<file path="src/rtl/mips_multicycle_control_pkg.sv">
// Shared definitions for the multicycle MIPS main control unit and the ALU control decoder.
// Contents: state encodings, supported opcodes, ALU_op / ALUSrcB / PCSource codes,
//           the packed control word and an opcode-support helper.
package mips_ctl_pkg;

  typedef enum logic [3:0] {
    FETCH     = 4'd0,
    DECODE    = 4'd1,
    MEM_ADDR  = 4'd2,
    MEM_READ  = 4'd3,
    MEM_WB    = 4'd4,
    MEM_WRITE = 4'd5,
    EXECUTE   = 4'd6,
    R_WB      = 4'd7,
    BRANCH    = 4'd8,
    JUMP      = 4'd9,
    ADDI_EX   = 4'd10,
    ADDI_WB   = 4'd11
  } state_t;

  localparam logic [5:0] OP_RTYPE = 6'b000000;
  localparam logic [5:0] OP_LW    = 6'b100011;
  localparam logic [5:0] OP_SW    = 6'b101011;
  localparam logic [5:0] OP_BEQ   = 6'b000100;
  localparam logic [5:0] OP_J     = 6'b000010;
  localparam logic [5:0] OP_ADDI  = 6'b001000;

  // ALU_op codes, also decoded by the ALU control block
  localparam logic [1:0] ALU_ADD   = 2'b00;
  localparam logic [1:0] ALU_SUB   = 2'b01;
  localparam logic [1:0] ALU_FUNCT = 2'b10;

  localparam logic [1:0] SRCB_B      = 2'b00;
  localparam logic [1:0] SRCB_FOUR   = 2'b01;
  localparam logic [1:0] SRCB_IMM    = 2'b10;
  localparam logic [1:0] SRCB_IMM_SH = 2'b11;

  localparam logic [1:0] PCSRC_ALU    = 2'b00;
  localparam logic [1:0] PCSRC_ALUOUT = 2'b01;
  localparam logic [1:0] PCSRC_JUMP   = 2'b10;

  typedef struct packed {
    logic       pc_write;
    logic       pc_write_cond;
    logic       i_or_d;
    logic       mem_read;
    logic       mem_write;
    logic       mem_to_reg;
    logic       ir_write;
    logic       reg_write;
    logic       reg_dst;
    logic       alu_src_a;
    logic [1:0] alu_src_b;
    logic [1:0] alu_op;
    logic [1:0] pc_source;
    logic       illegal_op;
  } ctl_t;

  function automatic logic op_supported(input logic [5:0] op);
    return (op == OP_RTYPE) || (op == OP_LW) || (op == OP_SW) ||
           (op == OP_BEQ) || (op == OP_J) || (op == OP_ADDI);
  endfunction

endpackage

</file>
<file path="src/rtl/mips_multicycle_control_if.sv">
// Control-unit <-> datapath bundle: opcode/mem_ready toward the controller, controls back.
// master: the control unit (drives controls and debug state).
// slave:  the datapath/memory side (drives opcode and mem_ready).
interface mips_multicycle_control_if;
  logic [5:0] opcode;
  logic       mem_ready;
  logic       PCWrite;
  logic       PCWriteCond;
  logic       IorD;
  logic       MemRead;
  logic       MemWrite;
  logic       MemtoReg;
  logic       IRWrite;
  logic       RegWrite;
  logic       RegDst;
  logic       ALUSrcA;
  logic [1:0] ALUSrcB;
  logic [1:0] ALU_op;
  logic [1:0] PCSource;
  logic       illegal_op;
  logic [3:0] state;

  modport master (
    input  opcode, mem_ready,
    output PCWrite, PCWriteCond, IorD, MemRead, MemWrite, MemtoReg, IRWrite,
           RegWrite, RegDst, ALUSrcA, ALUSrcB, ALU_op, PCSource, illegal_op, state
  );

  modport slave (
    output opcode, mem_ready,
    input  PCWrite, PCWriteCond, IorD, MemRead, MemWrite, MemtoReg, IRWrite,
           RegWrite, RegDst, ALUSrcA, ALUSrcB, ALU_op, PCSource, illegal_op, state
  );
endinterface

</file>
<file path="src/rtl/mips_multicycle_control_out_decode.sv">
// Pure combinational state -> datapath control decoder (no state of its own).
// Ports: state, reset (forces all controls low), mem_ready (FETCH write strobes), opcode (illegal_op).
// Output: ctl, the packed control word.
module mips_ctl_out_decode
  import mips_ctl_pkg::*;
(
  input  state_t     state,
  input  logic       reset,
  input  logic       mem_ready,
  input  logic [5:0] opcode,
  output ctl_t       ctl
);

  always_comb begin
    ctl = '0;
    // Reset holds the FSM in FETCH, but FETCH decodes MemRead=1; gate everything
    // so nothing reaches the datapath while reset is high.
    if (!reset) begin
      unique case (state)
        FETCH: begin
          ctl.mem_read  = 1'b1;
          ctl.alu_src_b = SRCB_FOUR;
          ctl.alu_op    = ALU_ADD;
          ctl.pc_source = PCSRC_ALU;
          // IR and PC load only on the cycle the instruction word arrives
          ctl.ir_write  = mem_ready;
          ctl.pc_write  = mem_ready;
        end
        DECODE: begin
          ctl.alu_src_b  = SRCB_IMM_SH;   // branch target precompute
          ctl.alu_op     = ALU_ADD;
          ctl.illegal_op = !op_supported(opcode);
        end
        MEM_ADDR, ADDI_EX: begin
          ctl.alu_src_a = 1'b1;
          ctl.alu_src_b = SRCB_IMM;
          ctl.alu_op    = ALU_ADD;
        end
        MEM_READ: begin
          ctl.mem_read = 1'b1;
          ctl.i_or_d   = 1'b1;
        end
        MEM_WRITE: begin
          ctl.mem_write = 1'b1;
          ctl.i_or_d    = 1'b1;
        end
        MEM_WB: begin
          ctl.reg_write  = 1'b1;
          ctl.mem_to_reg = 1'b1;
        end
        EXECUTE: begin
          ctl.alu_src_a = 1'b1;
          ctl.alu_src_b = SRCB_B;
          ctl.alu_op    = ALU_FUNCT;
        end
        R_WB: begin
          ctl.reg_write = 1'b1;
          ctl.reg_dst   = 1'b1;
        end
        ADDI_WB: begin
          ctl.reg_write = 1'b1;
        end
        BRANCH: begin
          ctl.alu_src_a     = 1'b1;
          ctl.alu_op        = ALU_SUB;
          ctl.pc_write_cond = 1'b1;
          ctl.pc_source     = PCSRC_ALUOUT;
        end
        JUMP: begin
          ctl.pc_write  = 1'b1;
          ctl.pc_source = PCSRC_JUMP;
        end
        default: ctl = '0;
      endcase
    end
  end

endmodule

</file>
<file path="src/rtl/mips_multicycle_control.sv">
// Multicycle MIPS main control FSM: one instruction at a time, fetch..writeback.
// Ports: clk, reset (async, active-high), bus (master side: opcode/mem_ready in, controls out).
// Memory states stall on mem_ready (unless MEM_WAIT_EN=0); outputs decode the state register.
module mips_multicycle_control
  import mips_ctl_pkg::*;
#(
  parameter bit MEM_WAIT_EN = 1'b1
) (
  input  logic                       clk,
  input  logic                       reset,
  mips_multicycle_control_if.master  bus
);

  state_t state_q;
  state_t state_d;
  logic   is_store_q;   // lw/sw choice captured in DECODE, opcode is ignored afterwards
  logic   mem_rdy;
  ctl_t   ctl;

  assign mem_rdy = MEM_WAIT_EN ? bus.mem_ready : 1'b1;

  always_comb begin
    state_d = state_q;
    unique case (state_q)
      FETCH:     if (mem_rdy) state_d = DECODE;
      DECODE: begin
        unique case (bus.opcode)
          OP_LW, OP_SW: state_d = MEM_ADDR;
          OP_RTYPE:     state_d = EXECUTE;
          OP_BEQ:       state_d = BRANCH;
          OP_J:         state_d = JUMP;
          OP_ADDI:      state_d = ADDI_EX;
          default:      state_d = FETCH;
        endcase
      end
      MEM_ADDR:  state_d = is_store_q ? MEM_WRITE : MEM_READ;
      MEM_READ:  if (mem_rdy) state_d = MEM_WB;
      MEM_WRITE: if (mem_rdy) state_d = FETCH;
      EXECUTE:   state_d = R_WB;
      ADDI_EX:   state_d = ADDI_WB;
      MEM_WB, R_WB, ADDI_WB, BRANCH, JUMP: state_d = FETCH;
      default:   state_d = FETCH;
    endcase
  end

  always_ff @(posedge clk or posedge reset) begin
    if (reset) begin
      state_q    <= FETCH;
      is_store_q <= 1'b0;
    end else begin
      state_q <= state_d;
      if (state_q == DECODE) is_store_q <= (bus.opcode == OP_SW);
    end
  end

  mips_ctl_out_decode u_out_decode (
    .state     (state_q),
    .reset     (reset),
    .mem_ready (mem_rdy),
    .opcode    (bus.opcode),
    .ctl       (ctl)
  );

  assign bus.PCWrite     = ctl.pc_write;
  assign bus.PCWriteCond = ctl.pc_write_cond;
  assign bus.IorD        = ctl.i_or_d;
  assign bus.MemRead     = ctl.mem_read;
  assign bus.MemWrite    = ctl.mem_write;
  assign bus.MemtoReg    = ctl.mem_to_reg;
  assign bus.IRWrite     = ctl.ir_write;
  assign bus.RegWrite    = ctl.reg_write;
  assign bus.RegDst      = ctl.reg_dst;
  assign bus.ALUSrcA     = ctl.alu_src_a;
  assign bus.ALUSrcB     = ctl.alu_src_b;
  assign bus.ALU_op      = ctl.alu_op;
  assign bus.PCSource    = ctl.pc_source;
  assign bus.illegal_op  = ctl.illegal_op;
  assign bus.state       = state_q;

endmodule

</file>
<file path="src/flat_wrapper.sv">
// flat-port wrapper written by rule: the top's interface ports become plain ports
module mips_multicycle_control_flat import mips_ctl_pkg::*;
#(
  parameter bit MEM_WAIT_EN = 1'b1
)
  (clk, reset, bus_opcode, bus_mem_ready, bus_PCWrite, bus_PCWriteCond, bus_IorD, bus_MemRead, bus_MemWrite, bus_MemtoReg, bus_IRWrite, bus_RegWrite, bus_RegDst, bus_ALUSrcA, bus_ALUSrcB, bus_ALU_op, bus_PCSource, bus_illegal_op, bus_state);
  mips_multicycle_control_if bus_i ();
  input  logic clk;
  input  logic reset;
  input wire logic [$bits(bus_i.opcode)-1:0] bus_opcode;
  input wire logic [$bits(bus_i.mem_ready)-1:0] bus_mem_ready;
  output wire logic [$bits(bus_i.PCWrite)-1:0] bus_PCWrite;
  output wire logic [$bits(bus_i.PCWriteCond)-1:0] bus_PCWriteCond;
  output wire logic [$bits(bus_i.IorD)-1:0] bus_IorD;
  output wire logic [$bits(bus_i.MemRead)-1:0] bus_MemRead;
  output wire logic [$bits(bus_i.MemWrite)-1:0] bus_MemWrite;
  output wire logic [$bits(bus_i.MemtoReg)-1:0] bus_MemtoReg;
  output wire logic [$bits(bus_i.IRWrite)-1:0] bus_IRWrite;
  output wire logic [$bits(bus_i.RegWrite)-1:0] bus_RegWrite;
  output wire logic [$bits(bus_i.RegDst)-1:0] bus_RegDst;
  output wire logic [$bits(bus_i.ALUSrcA)-1:0] bus_ALUSrcA;
  output wire logic [$bits(bus_i.ALUSrcB)-1:0] bus_ALUSrcB;
  output wire logic [$bits(bus_i.ALU_op)-1:0] bus_ALU_op;
  output wire logic [$bits(bus_i.PCSource)-1:0] bus_PCSource;
  output wire logic [$bits(bus_i.illegal_op)-1:0] bus_illegal_op;
  output wire logic [$bits(bus_i.state)-1:0] bus_state;
  assign bus_i.opcode = bus_opcode;
  assign bus_i.mem_ready = bus_mem_ready;
  assign bus_PCWrite = bus_i.PCWrite;
  assign bus_PCWriteCond = bus_i.PCWriteCond;
  assign bus_IorD = bus_i.IorD;
  assign bus_MemRead = bus_i.MemRead;
  assign bus_MemWrite = bus_i.MemWrite;
  assign bus_MemtoReg = bus_i.MemtoReg;
  assign bus_IRWrite = bus_i.IRWrite;
  assign bus_RegWrite = bus_i.RegWrite;
  assign bus_RegDst = bus_i.RegDst;
  assign bus_ALUSrcA = bus_i.ALUSrcA;
  assign bus_ALUSrcB = bus_i.ALUSrcB;
  assign bus_ALU_op = bus_i.ALU_op;
  assign bus_PCSource = bus_i.PCSource;
  assign bus_illegal_op = bus_i.illegal_op;
  assign bus_state = bus_i.state;
  mips_multicycle_control #(.MEM_WAIT_EN(MEM_WAIT_EN)) u_core (.clk(clk), .reset(reset), .bus(bus_i));
endmodule
</file>
<file path="config.mk">
export PLATFORM = ihp-sg13g2
export DESIGN_NAME = mips_multicycle_control_flat
export DESIGN_NICKNAME = d
export VERILOG_FILES = /design/src/rtl/mips_multicycle_control_pkg.sv /design/src/rtl/mips_multicycle_control_if.sv /design/src/rtl/mips_multicycle_control_out_decode.sv /design/src/rtl/mips_multicycle_control.sv /design/src/flat_wrapper.sv
export SDC_FILE = /design/constraint.sdc
export NUM_CORES = 1
export LEC_CHECK = 0
export ABC_AREA = 1
export BUFFER_PORTS_ARGS = -buffer_cell sg13g2_buf_4
export CAP_MARGIN = 40
export CORE_AREA = 25 25 88 91
export DETAILED_ROUTE_END_ITERATION = 10
export DIE_AREA = 0 0 113 116
export GPL_ROUTABILITY_DRIVEN = 0
export GPL_TIMING_DRIVEN = 1
export MAX_ROUTING_LAYER = Metal4
export SLEW_MARGIN = 25
export SYNTH_ARGS = -nofsm -noshare
export SYNTH_HDL_FRONTEND = slang
export SYNTH_SLANG_ARGS = --single-unit
</file>
<file path="constraint.sdc">
create_clock -name clk -period 1.4 [get_ports clk]
set_input_delay 0.28 -clock clk [delete_from_list [all_inputs] [get_ports clk]]
set_output_delay 0.28 -clock clk [all_outputs]
set_load 0.05 [all_outputs]
</file>
**After elaboration in Yosys (flattened, before gate mapping)**

Cells that the tools add are included.

- Register bits after elaboration: 5
- Bits of input ports: 9
- Output and inout port bits: 21
- Logic and storage cells: 57

- Equality and inequality tests: 19
- Mux-type cells: 21
- Reduce and logical (&&, ||, !) cells: 15

Operators with widths:

| operator | number |
|---|---|
| case mux 4 bit (7 select lines) | 1 |
| case mux 4 bit (5 select lines) | 1 |
| two-way mux 17 bit | 1 |
| equality test 4 x 3 -> 1 bit (second input constant) | 4 |
| equality test 4 bit (second input constant) | 4 |
| equality test 6 bit (second input constant) | 2 |
| two-way mux 4 bit | 3 |
| two-way mux 1 bit | 10 |
| equality test 4 x 2 -> 1 bit (second input constant) | 2 |
| case mux 2 bit (2 select lines) | 2 |
| OR reduction 2 bit | 4 |
| equality test 6 x 2 -> 1 bit (second input constant) | 1 |
| equality test 6 x 3 -> 1 bit (second input constant) | 1 |
| equality test 6 x 4 -> 1 bit (second input constant) | 1 |
| logical NOT 6 bit | 1 |
| != test 2 bit (second input constant) | 3 |
| case mux 2 bit (3 select lines) | 1 |
| logical OR 1 bit | 5 |
| equality test 4 x 1 -> 1 bit (second input constant) | 1 |
| logical NOT 4 bit | 1 |
| OR reduction 4 bit | 1 |
| two-way mux 3 bit | 1 |
| AND reduction 3 bit | 1 |
| OR reduction 3 bit | 1 |
| other kinds (2) | 2 |

**Depth between registers and ports, before layout**

- Depth after elaboration: 9
- Depth in mapped cells: 8
- Depth with buffers taken out: 8

**By module**

A second synthesis with hierarchy kept.

- Cells, all modules: 115
- Area total of the unflattened synthesis: 1144.8 um^2

Modules (own cells, without submodules):

| module | times used | cells each | area each (um^2) | sequential area each (um^2) |
|---|---|---|---|---|
| mips_multicycle_control | 1 | 68 | 769.3 | 244.9 |
| mips_ctl_out_decode | 1 | 47 | 375.5 | 0.0 |

**Worst setup path before layout**

OpenSTA, ideal clock, no wires.

- Path kind: input to output
- Start: input reset
- End: output bus_ALUSrcA
- Data arrival time: 1258 ps
- Data required time: 1120 ps
- Path slack: -138 ps
- Stages: 4
- Path buffers: 0
- Path through: inv_1 > nand3_1 > nor2_1 > a21o_1

- Longest elaborated chain between the ends: 1

Ends and longest elaborated chain:

| element | RTL line | RTL |
|---|---|---|
| start, declared | flat_wrapper.sv:9 | `input logic reset;` |
| two-way mux 17 bit | mips_multicycle_control_out_decode.sv:18 | `if (!reset) begin` |
| end, declared | flat_wrapper.sv:21 | `output wire logic [$bits(bus_i.ALUSrcA)-1:0] bus_ALUSrcA;` |

Every way passes these cells.

**Final worst setup path**

- Start: register u_core.state_q[2], in the netlist u_core.bus.state[2]
- End: output bus_PCWrite

- Longest elaborated chain between the ends: 3
- Elaborated cells on any way between the ends: 4
- Those cells by class: 1 x eq/ne; 2 x mux; 1 x reduce/logical

Ends and longest elaborated chain:

| element | RTL line | RTL |
|---|---|---|
| start, declared | mips_multicycle_control.sv:14 | `state_t state_q;` |
| start signal, assigned | mips_multicycle_control.sv:51 | `state_q <= state_d;` |
| equality test 4 bit / logical NOT 4 bit (equally long branches) | mips_multicycle_control_out_decode.sv:19 | `unique case (state)` |
| case mux 1 bit (2 select lines) * | mips_multicycle_control_out_decode.sv:19 |  |
| two-way mux 17 bit * | mips_multicycle_control_out_decode.sv:18 |  |
| end, declared | flat_wrapper.sv:12 | `output wire logic [$bits(bus_i.PCWrite)-1:0] bus_PCWrite;` |

Every way passes the cells marked *; elsewhere a longest branch is shown, timed or not.

==> flow_summary_export.csv <==
group,metric,value,unit
layout,drive_gt1_share,32.8,%
drt,remaining_drc_errors,0,
hold_path,hp-class,"in -> reg",
setup_path,critPathKind,"reg -> out",
placement,place_inst,132,
layout,area_growth_syn_to_layout,47.0,%
logic_synthesis,synthesis.nets,111,
logic_synthesis,synthesis.area,1020,µm²
logic_synthesis,synth_compound_area_share,6.76,%
timing,clock_skew,0.00553,ns
drt,drtPass1Iterations,2,
pwr,power_density,652,nW/µm²
pwr,finalPower,0.977,mW
run,maxCapViolations,0,
logic_synthesis,synth_comb_area_leader,"simple AND/OR/NAND/NOR gates",
clock_network,clock-sinks,5,
global_route,global_route.usage.total,4.22,%
die,die_h,116,µm
logic_synthesis,synth_xor_area_share,1.42,%
drt,viasPerCell,5.12,
layout,finalNetCount,147,
pwr,power_leakage,164,nW
timing,fin_crit_sh,92.9,%
timing,slew_violations,0,
clock_network,cts_tree,"built",
die,ios,30,
global_route,antenna_found_initial,0,
logic_synthesis,synth-simple-area-share,57.5,%
timing,drv_fanout,0,
die,core,4010,µm²
layout,diodes,0,
setup_path,worst_ep_arrival_time,1.02,ns
die,die_w,113,µm
timing,tightest_slew,0.161,ns
drt,first_iter_violations,54,
timing,max_clock_freq,769,MHz
clock_network,clkTransAtPathRegs,0.04,ns
drt,wirelength,2.89,mm
clock_network,cts_hold_buf,0,
setup_path,crit_path_start_kind,"register",
clock_network,worstSkewPairLatency,0.14,ns
clock_network,root_buffer,"buf_2",
setup_path,crit_fanout,5,
layout,final_cells,137,
logic_synthesis,muxShareOfSynthArea,0,%
global_route,grt_overflow,0,
logic_synthesis,syn_avg_cell_area,10.0,µm²
timing,fin_crit,1.30,ns
die,die-area,13100,µm²
clock_network,cts_buffer_depth,2,
timing,finalSetupViolCount,0,
drt,drtAntennaViolNets,0,
clock_network,cts_buffers,3,
die,start_util,25.4,%
die,tapCellCount,0,
logic_synthesis,syn_inst,102,
drt,wl_per_cell,21.1,µm
setup_path,cp-end-kind,"primary output",
placement,hpwl,2.50,mm
logic_synthesis,yosysWarnings,1,
drt,num_vias,701,
pwr,ir_worst_vdd,4.71,mV
logic_synthesis,seq_area_frac_synth,24.0,%
logic_synthesis,netlist-cell-type-count,19,
clock_network,htree_levels,1,
placement,io_buffers,29,
timing,finalHoldViolCount,0,
timing,whs,0.311,ns
timing,slew_headroom,93.6,%
global_route,grt_max_degree,9,
die,rows,17,
global_route,grt_pass1_vias,712,
setup_path,required,1.12,ns
global_route,grt_first_pass_wirelength,4.45,mm
logic_synthesis,synth-seq-cells,5,
run_status,status,"finished clean",
setup_path,r2r_slack,0.46,ns
[cell usage after synthesis (all sizes together)]
library cell,number,area [µm²]
nor2,25,192
nand4,1,10.9
inv,16,90.7
xor2,1,14.5
o21ai,1,9.07
nand2,28,214
buf,2,14.5
nand3b,2,25.4
nand2b,6,54.4
a21o,1,12.7
a22oi,1,10.8
nor3,1,16.3
dfrbpq,5,245
a21oi,4,36.3
nor2b,1,9.07
nand3,7,63.5
[flip-flops by register name, indices dropped and copies added, names as in the netlist]
register	cells
u_core.is_store_q	1
u_core.bus.state	4
[placed cells by master, fill, tap and decap left out]
master and count:
nor2_1 20, nand3_1 7, nand3b_1 2, nand4_1 1, a22oi_1 1, a21o_1 1
xor2_1 1, nor3_2 1, nand2_1 25, a21oi_1 4, buf_4 29, buf_2 3
nor2b_1 1, inv_1 15, nor2_2 5, buf_1 4, nand2_2 3, dfrbpq_1 3
dfrbpq_2 2, o21ai_1 1, inv_2 2, nand2b_1 6
[per-stage QoR]
step           worst slack (ns)  setup TNS, ns  instance area (µm²)  util (%)
3_5_place_dp              0.202              0                 1460      36.3
5_1_grt                -0.00491       -0.00491                 1500      37.4
2_1_floorplan            0.0139              0                 1030         -
6_report                 0.0992              0                 1500      37.4
4_1_cts                  0.0659              0                 1490      37.1
3_3_place_gp              0.195              0                 1460      36.3
[final cells by class]
class	count	area (µm²)
clock inverter	1	5.44
sequential	5	249
clock buffer	3	27.2
inverter	16	90.7
multi-input combinational	79	677
fill	281	2510
timing repair buffer	33	450
[critical path, stage by stage (launching register included)]
cell	delay [ns]
dfrbpq_1	0.22
inv_1	0.11
nand3_1	0.16
buf_1	0.11
nor2_2	0.06
nand2b_1	0.08
buf_4	0.13
[power by group]
part           switching (mW)  internal [mW]  total, mW
sequential             0.0417          0.246      0.288
clock                  0.0363         0.0441     0.0806
combinational           0.400          0.208      0.609
total                   0.478          0.499      0.977
[final timing paths]
check	startpoint	end	cells after the start
max in group asynchronous	reset	u_core.bus.state[2]	4
setup reg to reg	u_core.bus.state[3]	u_core.bus.state[0]	8
hold / removal	bus_opcode[3]	u_core.is_store_q	3
setup / recovery	u_core.bus.state[2]	bus_PCWrite	6
hold reg to reg	u_core.is_store_q	u_core.is_store_q	2
min in group asynchronous	reset	u_core.bus.state[0]	4
[per-layer routing]
| layer | vias to the layer above | wire length (µm) | track usage [%] |
|---|---|---|---|
| Metal5 | - | 0 | - |
| Metal4 | 0 | 26 | 0 |
| Metal3 | 4 | 1440 | 5.12 |
| Metal2 | 314 | 1420 | 7.31 |
| Metal1 | 383 | - | - |
[timing repair]
item | CTS | global route
setup endpoints to repair | 0 | 3
gates resized for setup | 0 | 2
setup buffers | 0 | 1
[logic make-up after synthesis]
kind of cell | Yosys count
simple gates | 71
buf+inv | 18
compound gates | 7
flops | 5
xor+xnor | 1
Note: power is estimated with default switching activity, not from simulation.
